## src/rtl/sipo_deframer.sv

```systemverilog
// Serial-to-parallel deframer: rebuilds MSB-first WIDTH-bit words framed by sof,
// with a valid/ready holding register and overrun/sync error reporting.
// Optional even-parity trailer bit enabled by defining SIPO_PARITY_EN.
module sipo_deframer #(
  parameter int unsigned WIDTH = 4,
  parameter int unsigned CNT_W = 6
) (
  input  logic             clk,
  input  logic             rst,
  input  logic             sin,
  input  logic             sin_en,
  input  logic             sof,
  input  logic             out_ready,
  input  logic             clr_ovr,
  output logic [WIDTH-1:0] pdata,
  output logic             pvalid,
  output logic             perr,
  output logic             overrun,
  output logic             sync_err,
  output logic             busy
);

  typedef enum logic [1:0] {
    IDLE  = 2'd0,
    SHIFT = 2'd1,
    PAR   = 2'd2
  } state_t;

  state_t           state_q;
  logic [CNT_W-1:0] cnt_q;
  logic [WIDTH-1:0] shreg_q;
  logic [WIDTH-1:0] pdata_q;
  logic             pvalid_q;
  logic             perr_q;
  logic             overrun_q;
  logic             sync_err_q;
  logic             busy_q;

  logic [WIDTH-1:0] shifted_d;
  logic [WIDTH-1:0] word_d;
  logic             perr_d;
  logic             last_bit_d;
  logic             complete_d;

  always_comb begin
    shifted_d  = {shreg_q[WIDTH-2:0], sin};
    last_bit_d = (cnt_q == CNT_W'(WIDTH - 1));
`ifdef SIPO_PARITY_EN
    // The full data word already sits in shreg; delivery waits for the parity bit.
    complete_d = (state_q == PAR) && sin_en && !sof;
    word_d     = shreg_q;
    perr_d     = (^shreg_q) ^ sin;
`else
    complete_d = (state_q == SHIFT) && sin_en && !sof && last_bit_d;
    word_d     = shifted_d;
    perr_d     = 1'b0;
`endif
  end

  always_ff @(posedge clk) begin
    if (!rst) begin
      state_q    <= IDLE;
      cnt_q      <= '0;
      shreg_q    <= '0;
      pdata_q    <= '0;
      pvalid_q   <= 1'b0;
      perr_q     <= 1'b0;
      overrun_q  <= 1'b0;
      sync_err_q <= 1'b0;
      busy_q     <= 1'b0;
    end else begin
      sync_err_q <= 1'b0;

      if (sin_en) begin
        case (state_q)
          IDLE: begin
            if (sof) begin
              shreg_q <= {{(WIDTH-1){1'b0}}, sin};
              cnt_q   <= CNT_W'(1);
              state_q <= SHIFT;
              busy_q  <= 1'b1;
            end
          end
          SHIFT: begin
            if (sof) begin
              shreg_q    <= {{(WIDTH-1){1'b0}}, sin};
              cnt_q      <= CNT_W'(1);
              sync_err_q <= 1'b1;
            end else if (last_bit_d) begin
              shreg_q <= shifted_d;
              cnt_q   <= '0;
`ifdef SIPO_PARITY_EN
              state_q <= PAR;
`else
              state_q <= IDLE;
              busy_q  <= 1'b0;
`endif
            end else begin
              shreg_q <= shifted_d;
              cnt_q   <= cnt_q + CNT_W'(1);
            end
          end
`ifdef SIPO_PARITY_EN
          PAR: begin
            if (sof) begin
              shreg_q    <= {{(WIDTH-1){1'b0}}, sin};
              cnt_q      <= CNT_W'(1);
              sync_err_q <= 1'b1;
              state_q    <= SHIFT;
            end else begin
              state_q <= IDLE;
              busy_q  <= 1'b0;
            end
          end
`endif
          default: begin
            state_q <= IDLE;
            cnt_q   <= '0;
            busy_q  <= 1'b0;
          end
        endcase
      end

      // Holding register: a completion while a word is held and not taken is dropped.
      if (complete_d) begin
        if (pvalid_q && !out_ready) begin
          overrun_q <= 1'b1;
        end else begin
          pdata_q  <= word_d;
          perr_q   <= perr_d;
          pvalid_q <= 1'b1;
          if (clr_ovr) overrun_q <= 1'b0;
        end
      end else begin
        if (pvalid_q && out_ready) pvalid_q <= 1'b0;
        if (clr_ovr) overrun_q <= 1'b0;
      end
    end
  end

  assign pdata    = pdata_q;
  assign pvalid   = pvalid_q;
  assign perr     = perr_q;
  assign overrun  = overrun_q;
  assign sync_err = sync_err_q;
  assign busy     = busy_q;

endmodule

```

## config.mk

```make
export PLATFORM = asap7
export DESIGN_NAME = sipo_deframer
export DESIGN_NICKNAME = d
export VERILOG_FILES = /design/src/rtl/sipo_deframer.sv
export SDC_FILE = /design/constraint.sdc
export NUM_CORES = 1
export LEC_CHECK = 0
export BUFFER_PORTS_ARGS = -buffer_cell BUFx2_ASAP7_75t_R
export CAP_MARGIN = 20
export CORE_MARGIN = 0.5
export CORE_UTILIZATION = 30
export CORNER = TC
export DETAILED_ROUTE_END_ITERATION = 6
export PLACE_DENSITY = 0.47
export REMOVE_ABC_BUFFERS = 1
export SYNTH_ARGS = -nofsm -noshare
export SYNTH_HDL_FRONTEND = slang
export SYNTH_SLANG_ARGS = --single-unit
```

## constraint.sdc

```tcl
# times in ps, capacitances in fF
create_clock -name clk -period 496 [get_ports clk]
set_input_delay 148.8 -clock clk [delete_from_list [all_inputs] [get_ports clk]]
set_output_delay 148.8 -clock clk [all_outputs]
set_load 0.5 [all_outputs]
```

==> out/qor.yml, run 1 <==
routed_wl_um: 190
period_share: 0.640
cts_sinks: 17
final-setup-viol-count: 0
die-area_um2: 52.1
fill_cells: 185
setup_ws_ps: 179
numPortBuffers: 14
drive_gt1_frac: 0.393
dp_hpwl_um: 144
synth_cell_type_count: 25
tns_ps: 0
critical_path.startpoint_type: "register"
timing.rr.end: "pdata[0]"
ys_seq_area_frac: 0.427
drc: 0
cts_setup_buffers: 0
ff2ff_setup_slack_ps: 267
netlist_area_um2: 11.6
grt_pass1_vias: 745
cpMaxStageDelayCell: "DFFHQNx1"
cap_violations: 0
synth_seq_cells: 17
cts_tree: "built"
min_to: "overrun"
crit_buf_inv: 2
leakagePower_nw: 12.4
diodes: 0
clkTransAtPathRegs_ps: 30
slew_headroom: 0.799
synth_ff_type: "DFFHQNx1"
syn_to_final_growth_pct: 20.1
required_ps: 347
place_ws_ps: 189
ir_drop_mv: 1.14
cts_buffers: 3
dr_total_vias: 800
drt-initial-drc-count: 26
ctsResizeCount: 0
cp_top_family: "flip-flops"
path_cells: "INVx2, BUFx2"
r2r_cells: 4
core_area_um2: 36.6
worstHoldStart: "overrun"
antenna_left: 0
wl_per_cell_um: 1.26
hold_path.class: "register to register"
rsz0062_at_grt: "false"
holdPathStages: 2
worst-path-max-fanout: 6
cp.arrival_ps: 169
die_height_um: 7.22
slowest_delay_ps: 74
gp_congestion: 0.472
insertion_delay_ps: 45
start_util: 0.317
num_io_pins: 16
finClkSkew_ps: 2.99
fin_crit_ps: 317
fin_nets: 115
synth.avg_cell_area_um2: 0.126
die_width_um: 7.22
tightest_slew_ps: 64.4
instances_no_fill: 151
dpl.cell_count: 147
route.m3.wl_um: 83
netlist_instances: 92
fmax_ghz: 3.15
synthArstFlopShare: 0
hold_buffers: 0
wl_m2_um: 86
htree_levels: 1
num_rows: 22
grt_overflow_total: 0
drt_pass1_iterations: 2
critical_path_class: "register to primary output"
wl_m4_um: 12
r2r_start: "cnt_q[0]"
ctsLongestPathBuffers: 2
p_per_area_mw_per_mm2: 4940
status: "complete, no violations"
grt_start_max_net_pins: 16
crit_path_end_kind: "primary output"
maxSlewViolCount: 0
grt_pass1_wl_um: 328
hold_violations: 0
avgViaCountPerCell: 5.30
grt_usage: 0.0523
cts-root-buf: "BUFx2"
ys_warn_count: 1
post-route-util: 0.381
## worst min-delay path, cell delays in order (launching register included)
cell and delay [ps]:
DFFHQNx1 52, INVx1 10, AO32x1 23
## routing by layer
metal,track usage,share of wire,up-vias
M2,0.119,0.45,417
M4,0.0191,0.063,10
M6,0,0,0
M1,-,-,340
M5,0.0255,0.037,0
M3,0.0940,0.44,33
M7,0,0,-
## worst max path at each step
stage               startpoint       end  slack, ps  depth (start not counted)
floorplan                  sof  pdata[3]        221                          4
global placement           sof  pdata[3]        190                          5
detailed placement         sof  pdata[1]        189                          5
CTS                       busy      busy        177                          2
global route              busy      busy        171                          2
finish                    busy      busy        179                          2
## flip-flops by register name, indices dropped and copies added, names as in the netlist
register and flops:
overrun 1, sync_err 1, shreg_q 3, cnt_q 6, busy 1, pdata 4
pvalid 1
## logic make-up after synthesis
logic type	Yosys count	share of synthesized area
other	1	0.00377
AOI/OAI and AO/OA	26	0.241
DFF	17	0.427
buffers and inverters	22	0.0955
and+or+nand+nor	26	0.232
## power breakdown
group | switching (mW) | internal, mW
clock | 0.0128 | 0.00824
combinational | 0.00328 | 0.00249
sequential | 0.000988 | 0.0410
## cell usage in the layout (no fill, tap or decap), drive strengths merged, types with 2 or more instances in the layout
cell	instances
INV	19
BUF	18
DFFHQN	17
OA211	9
AO21	8
AND3	5
OA21	4
AND2	4
NOR2	3
OR3	3
NAND2	3
OR2	2
OAI21	2
OAI22	2
AND4	2
OR4	2
## through the flow
stage	power, mW	area, µm²	hold WS (ps)
final	0.0688	13.9	67.2
after global routing	0.0706	13.9	70.8
after CTS	0.0693	13.9	67.8
after detailed placement	0.0496	13.6	68.3
after global placement	0.0496	13.6	69.4
after floorplan	0.0472	11.3	66.3
## Yosys cell counts, drive strengths merged (2+ instances only)
cell    number  share of area
AND2         4          0.030
NOR2         3          0.023
OR4          2          0.019
INV         19          0.073
OAI21        2          0.020
OA21         4          0.035
BUF          3          0.023
OAI22        2          0.025
OR2          2          0.015
DFFHQN      17           0.43
NAND2        3          0.028
OR3          3          0.023
AO21         8          0.060
OA211        9          0.090
AND4         2          0.019
AND3         5          0.038
## layout make-up
class	instances	area, µm²	area share
timing repair buffer	14	1.02	0.0732
inverter	19	0.846	0.0607
tap	44	1.28	0.0921
tie	1	0.0437	0.00314
clock buffer	4	0.292	0.0209
multi-input combinational	52	5.50	0.394
sequential	17	4.96	0.356
Power figures use the tool's default switching activity.
==> inputs of run 2 (changes only) <==
--- a/config.mk
+++ b/config.mk
@@ -11,7 +11,7 @@
 export CORE_UTILIZATION = 30
 export CORNER = TC
 export DETAILED_ROUTE_END_ITERATION = 6
-export PLACE_DENSITY = 0.47
+export PLACE_DENSITY = 0.49
 export REMOVE_ABC_BUFFERS = 1
 export SYNTH_ARGS = -nofsm -noshare
 export SYNTH_HDL_FRONTEND = slang
==> constraint.sdc (replaced) <==
# times in ps, capacitances in fF
create_clock -name clk -period 290 [get_ports clk]
set_input_delay 87 -clock clk [delete_from_list [all_inputs] [get_ports clk]]
set_output_delay 87 -clock clk [all_outputs]
set_load 0.5 [all_outputs]
==> run 2 against run 1 <==
  * Sequential share of layout area decreased by 0.33 points
  * Sequential power up 71%
  * Global-route usage is 0.19 points lower
  * Clock skew decreased by 0.50 ps
  * Final area increased by 0.94%
  * Die area unchanged
  * Register-to-register slack worse by 210 ps
  * Clock power increased by 130%
  * First-iteration DRC count decreased by 62%
  * Critical path type unchanged
  * Highest routed layer unchanged
==> out/qor.yml, run 2 (synthesis gave the netlist of run 1 again) <==
tns_ps: 0  # unchanged
path_cells: "INVx2, BUFx2"  # unchanged
hold_buffers: 0  # unchanged
largest_register_ffs: 6  # unchanged
routed_wl_um: 186  # was 190 µm
htree_levels: 1  # unchanged
dr_total_vias: 785  # was 800
fin_nets: 115  # unchanged
ff2ff_setup_slack_ps: 61  # was 267 ps
num_rows: 22  # unchanged
post-route-util: 0.385  # was 0.381
num_io_pins: 16  # unchanged
critical_path.startpoint_type: "register"  # unchanged
fin_crit_ps: 253
cp-endpoint: "busy"  # unchanged
slowest_delay_ps: 73  # was 74 ps
slew_headroom: 0.800  # was 0.799
maxSlewViolCount: 0  # unchanged
layout_commonest_cell: "INVx1"
fmax_ghz: 3.96
diodes: 0  # unchanged
cp.arrival_ps: 166  # was 169 ps
leakagePower_nw: 12.7  # was 12.4 nW
antenna_left: 0  # unchanged
p_per_area_mw_per_mm2: 9200  # was 4940 mW/mm²
avgViaCountPerCell: 5.20  # was 5.30
rsz0062_at_grt: "false"  # unchanged
tightest_slew_ps: 64.0  # was 64.4 ps
worst-path-max-fanout: 6  # unchanged
holdPathStages: 2  # unchanged
start_util: 0.317  # unchanged
ir_drop_mv: 2.61  # was 1.14 mV
cts_tree: "built"  # unchanged
die-area_um2: 52.1  # unchanged
gp_congestion: 0.470  # was 0.472
multi_input_area_um2: 5.50  # unchanged
core_area_um2: 36.6  # unchanged
grt_usage: 0.0504  # was 0.0523
crit_path_end_kind: "primary output"  # unchanged
grt_pass1_vias: 751  # was 745
insertion_delay_ps: 45  # about the same
drt_pass1_iterations: 2  # unchanged
register_area_um2: 4.96  # unchanged
drive_gt1_frac: 0.393  # unchanged
ctsLongestPathBuffers: 2  # unchanged
fill_cells: 182  # was 185
die_height_um: 7.22  # unchanged
cts-root-buf: "BUFx2"  # unchanged
final-setup-viol-count: 0  # unchanged
wl_per_cell_um: 1.23  # was 1.26 µm
clkTransAtPathRegs_ps: 32  # was 30 ps
cpMaxStageDelayCell: "DFFHQNx1"  # unchanged
startpoint: "busy"  # unchanged
largest-register: "cnt_q"  # unchanged
cts_sinks: 17  # unchanged
numPortBuffers: 14  # unchanged
drt-initial-drc-count: 10  # was 26
final_cell_mix: "INVx1 (18), DFFHQNx1 (17), BUFx2 (17), OA211x2 (9), AO21x1 (8)"  # was INVx1 (18), BUFx2 (18), DFFHQNx1 (17), OA211x2 (9), AO21x1 (8)
grt_start_max_net_pins: 16  # unchanged
hold_violations: 0  # unchanged
syn_to_final_growth_pct: 21.2  # was 20.1%
finClkSkew_ps: 2.49  # was 2.99 ps
status: "complete, no violations"  # unchanged
ctsResizeCount: 0  # unchanged
r2r_start: "cnt_q[0]"  # unchanged
cts_buffers: 3  # unchanged
grt_overflow_total: 0  # unchanged
r2r_cells: 4  # unchanged
hold_path.class: "register to register"  # unchanged
die_width_um: 7.22  # unchanged
dp_hpwl_um: 140  # was 144 µm
cts_setup_buffers: 0  # unchanged
period_share: 0.872
required_ps: 203  # was 347 ps
drc: 0  # unchanged
timing.rr.end: "pdata[1]"  # was pdata[0]
grt_pass1_wl_um: 318  # was 328 µm
cap_violations: 0  # unchanged
critical_path_class: "register to primary output"  # unchanged
run 2: cell count changes in the layout (fill, tap and decap cells not counted):
| cell | change |
|---|---|
| BUFx10 | +1 |
| BUFx2 | -1 |
run 2: worst max-delay path: cells and delay by family (launching register included):
family                 cells  cell delay (ps)
flip-flops                 1               73
buffers and inverters      2               48
run 2: area by class of cell:
class | count | area share
multi-input combinational | 52 | 0.391
sequential | 17 | 0.352
tap | 44 | 0.0912
timing repair buffer | 14 | 0.0725
inverter | 19 | 0.0601
clock buffer | 4 | 0.0301
tie | 1 | 0.00311
run 2: worst min path at each step:
| stage | from | end | slack [ps] |
|---|---|---|---|
| after global placement | overrun | overrun | 69 |
| final | overrun | overrun | 67 |
| after floorplan | overrun | overrun | 66 |
| after global routing | clr_ovr | overrun | 64 |
| after CTS | clr_ovr | overrun | 66 |
| after detailed placement | overrun | overrun | 69 |
run 2: layer usage:
metal	part of all wire	up-vias	GRT usage	wire length [µm]
M6	0	0	0	0
M4	0.081	8	0.0282	15
M7	0	-	0	0
M2	0.42	403	0.104	78
M1	-	340	-	-
M3	0.47	34	0.0978	87
M5	0.022	0	0.0167	4
run 2: per-stage QoR:
stage | cells | cell area [µm²] | setup WS (ps) | hold slack, ps | power (mW)
after global routing | 151 | 14.1 | 31.2 | 64.4 | 0.133
after CTS | 151 | 14.1 | 36.0 | 65.6 | 0.130
after global placement | 147 | 13.6 | 46.2 | 68.8 | 0.0848
after floorplan | 89 | 11.3 | 72.4 | 66.3 | 0.0808
final | 151 | 14.1 | 37.2 | 66.8 | 0.129
after detailed placement | 147 | 13.6 | 44.8 | 68.6 | 0.0848
run 2: power by group:
part,switching [mW],leakage [nW],internal [mW]
sequential,0.00164,3.74,0.0702
clock,0.0227,0.512,0.0251
combinational,0.00560,8.41,0.00425
total,0.0300,12.7,0.0995
==> inputs of run 3 (changes only) <==
--- a/config.mk
+++ b/config.mk
@@ -12,7 +12,9 @@
 export CORNER = TC
 export DETAILED_ROUTE_END_ITERATION = 6
 export PLACE_DENSITY = 0.49
+export RECOVER_POWER = 25
 export REMOVE_ABC_BUFFERS = 1
+export SKIP_LAST_GASP = 1
 export SYNTH_ARGS = -nofsm -noshare
 export SYNTH_HDL_FRONTEND = slang
 export SYNTH_SLANG_ARGS = --single-unit
==> run 3 against run 2 <==
  * Count of clock-buffer cells in the layout did not move
  * Register-to-register slack barely moved
  * Worst setup slack got worse by 10 ps
  * Non-clock buffer count did not move
  * Utilization barely moved
  * Flip-flop and latch count did not move
  * Power barely moved
  * Clock skew did not move
  * Clock power barely moved
  * Final area fell by 0.10%
  * Sequential share of layout area barely moved
  * Largest cell class unchanged
==> out/qor.yml, run 3 (synthesis gave the netlist of run 1 again) <==
status: "complete, no violations"  # unchanged
finClkSkew_ps: 2.49  # unchanged
required_ps: 203  # about the same
leakagePower_nw: 12.6  # was 12.7 nW
tightest_slew_ps: 64.0  # unchanged
critical_path.startpoint_type: "register"  # unchanged
cap_violations: 0  # unchanged
hold_buffers: 0  # unchanged
post-route-util: 0.384  # was 0.385
die-area_um2: 52.1  # unchanged
diodes: 0  # unchanged
drive_gt1_frac: 0.383  # was 0.393
dp_hpwl_um: 140  # unchanged
routed_wl_um: 186  # unchanged
ir_drop_mv: 2.61  # about the same
slew_headroom: 0.800  # unchanged
maxSlewViolCount: 0  # unchanged
die_height_um: 7.22  # unchanged
cts_buffers: 3  # unchanged
path_cells: "INVx1, BUFx2"  # was INVx2, BUFx2
slowest_delay_ps: 70  # was 73 ps
core_area_um2: 36.6  # unchanged
ctsLongestPathBuffers: 2  # unchanged
drt_pass1_iterations: 2  # unchanged
timing.hold.ws_ps: 66.8  # about the same
cp_top_family: "flip-flops"  # unchanged
fin_nets: 115  # unchanged
placedInstanceArea_um2: 13.6  # unchanged
drc: 0  # unchanged
syn_to_final_growth_pct: 21.1  # was 21.2%
crit_buf_inv: 2  # unchanged
crit_path_end_kind: "primary output"  # unchanged
htree_levels: 1  # unchanged
cts_tree: "built"  # unchanged
insertion_delay_ps: 45  # about the same
clkTransAtPathRegs_ps: 32  # about the same
critical_path_class: "register to primary output"  # unchanged
final_cell_mix: "INVx1 (19), DFFHQNx1 (17), BUFx2 (17), OA211x2 (9), AO21x1 (8)"  # was INVx1 (18), DFFHQNx1 (17), BUFx2 (17), OA211x2 (9), AO21x1 (8)
final-setup-viol-count: 0  # unchanged
avgViaCountPerCell: 5.20  # unchanged
largest_register_ffs: 6  # unchanged
layout_commonest_cell: "INVx1"  # unchanged
num_io_pins: 16  # unchanged
die_width_um: 7.22  # unchanged
hold_violations: 0  # unchanged
largest-register: "cnt_q"  # unchanged
period_share: 0.908  # was 0.872
cts-root-buf: "BUFx2"  # unchanged
fin_crit_ps: 263  # was 253 ps
grt_pass1_vias: 751  # unchanged
instances_no_fill: 151  # unchanged
start_util: 0.317  # unchanged
ctsResizeCount: 0  # unchanged
fmax_ghz: 3.80  # was 3.96 GHz
grt_usage: 0.0504  # unchanged
grt_pass1_wl_um: 318  # unchanged
rsz0062_at_grt: "false"  # unchanged
hold_path.class: "register to register"  # unchanged
numPortBuffers: 14  # unchanged
drt-initial-drc-count: 10  # unchanged
dpl.cell_count: 147  # unchanged
tns_ps: 0  # unchanged
worst-path-max-fanout: 6  # unchanged
num_rows: 22  # unchanged
cts_setup_buffers: 0  # unchanged
dr_total_vias: 785  # unchanged
wl_per_cell_um: 1.23  # unchanged
cp.arrival_ps: 176  # was 166 ps
design_area_um2: 14.1  # about the same
grt_start_max_net_pins: 16  # unchanged
p_per_area_mw_per_mm2: 9210  # was 9200 mW/mm²
cts_sinks: 17  # unchanged
gp_congestion: 0.470  # unchanged
grt_overflow_total: 0  # unchanged
antenna_left: 0  # unchanged
cpMaxStageDelayCell: "DFFHQNx1"  # unchanged
[run 3: cell type report]
| type | instances | area [µm²] |
|---|---|---|
| Fill cell | 182 | 22.5 |
| Multi-Input combinational cell | 52 | 5.50 |
| Sequential cell | 17 | 4.96 |
| Tap cell | 44 | 1.28 |
| Timing Repair Buffer | 14 | 1.02 |
| Inverter | 19 | 0.831 |
| Clock buffer | 4 | 0.423 |
| Tie cell | 1 | 0.0437 |
[run 3: worst register-to-register path, stage delays in order (launching register included)]
cell      delay, ps
DFFHQNx1         80
NOR2x1           32
AND5x2           57
AO21x1           25
OA211x2          26
[run 3: metrics by stage]
step	power [mW]	setup WS, ps
global placement	0.0848	46.2
CTS	0.130	36.0
finish	0.129	26.7
floorplan	0.0808	72.4
global route	0.133	20.0
detailed placement	0.0848	44.8
[run 3: path summary, 6_finish.rpt]
kind	startpoint	to	slack [ps]	depth (start not counted)
min	overrun	overrun	67	2
min reg2reg	overrun	overrun	67	2
max reg2reg	cnt_q[0]	pdata[1]	61	4
max	busy	busy	27	2
[run 3: layer usage]
metal	track usage	up-vias	wire (µm)
M1	-	340	-
M2	0.104	403	78
M3	0.0978	34	87
M4	0.0282	8	15
M5	0.0167	0	4
M6	0	0	0
M7	0	-	0
[run 3: where the power goes]
| group | switching [mW] | internal [mW] |
|---|---|---|
| logic | 0.00560 | 0.00423 |
| registers | 0.00158 | 0.0702 |
| clock network | 0.0227 | 0.0251 |
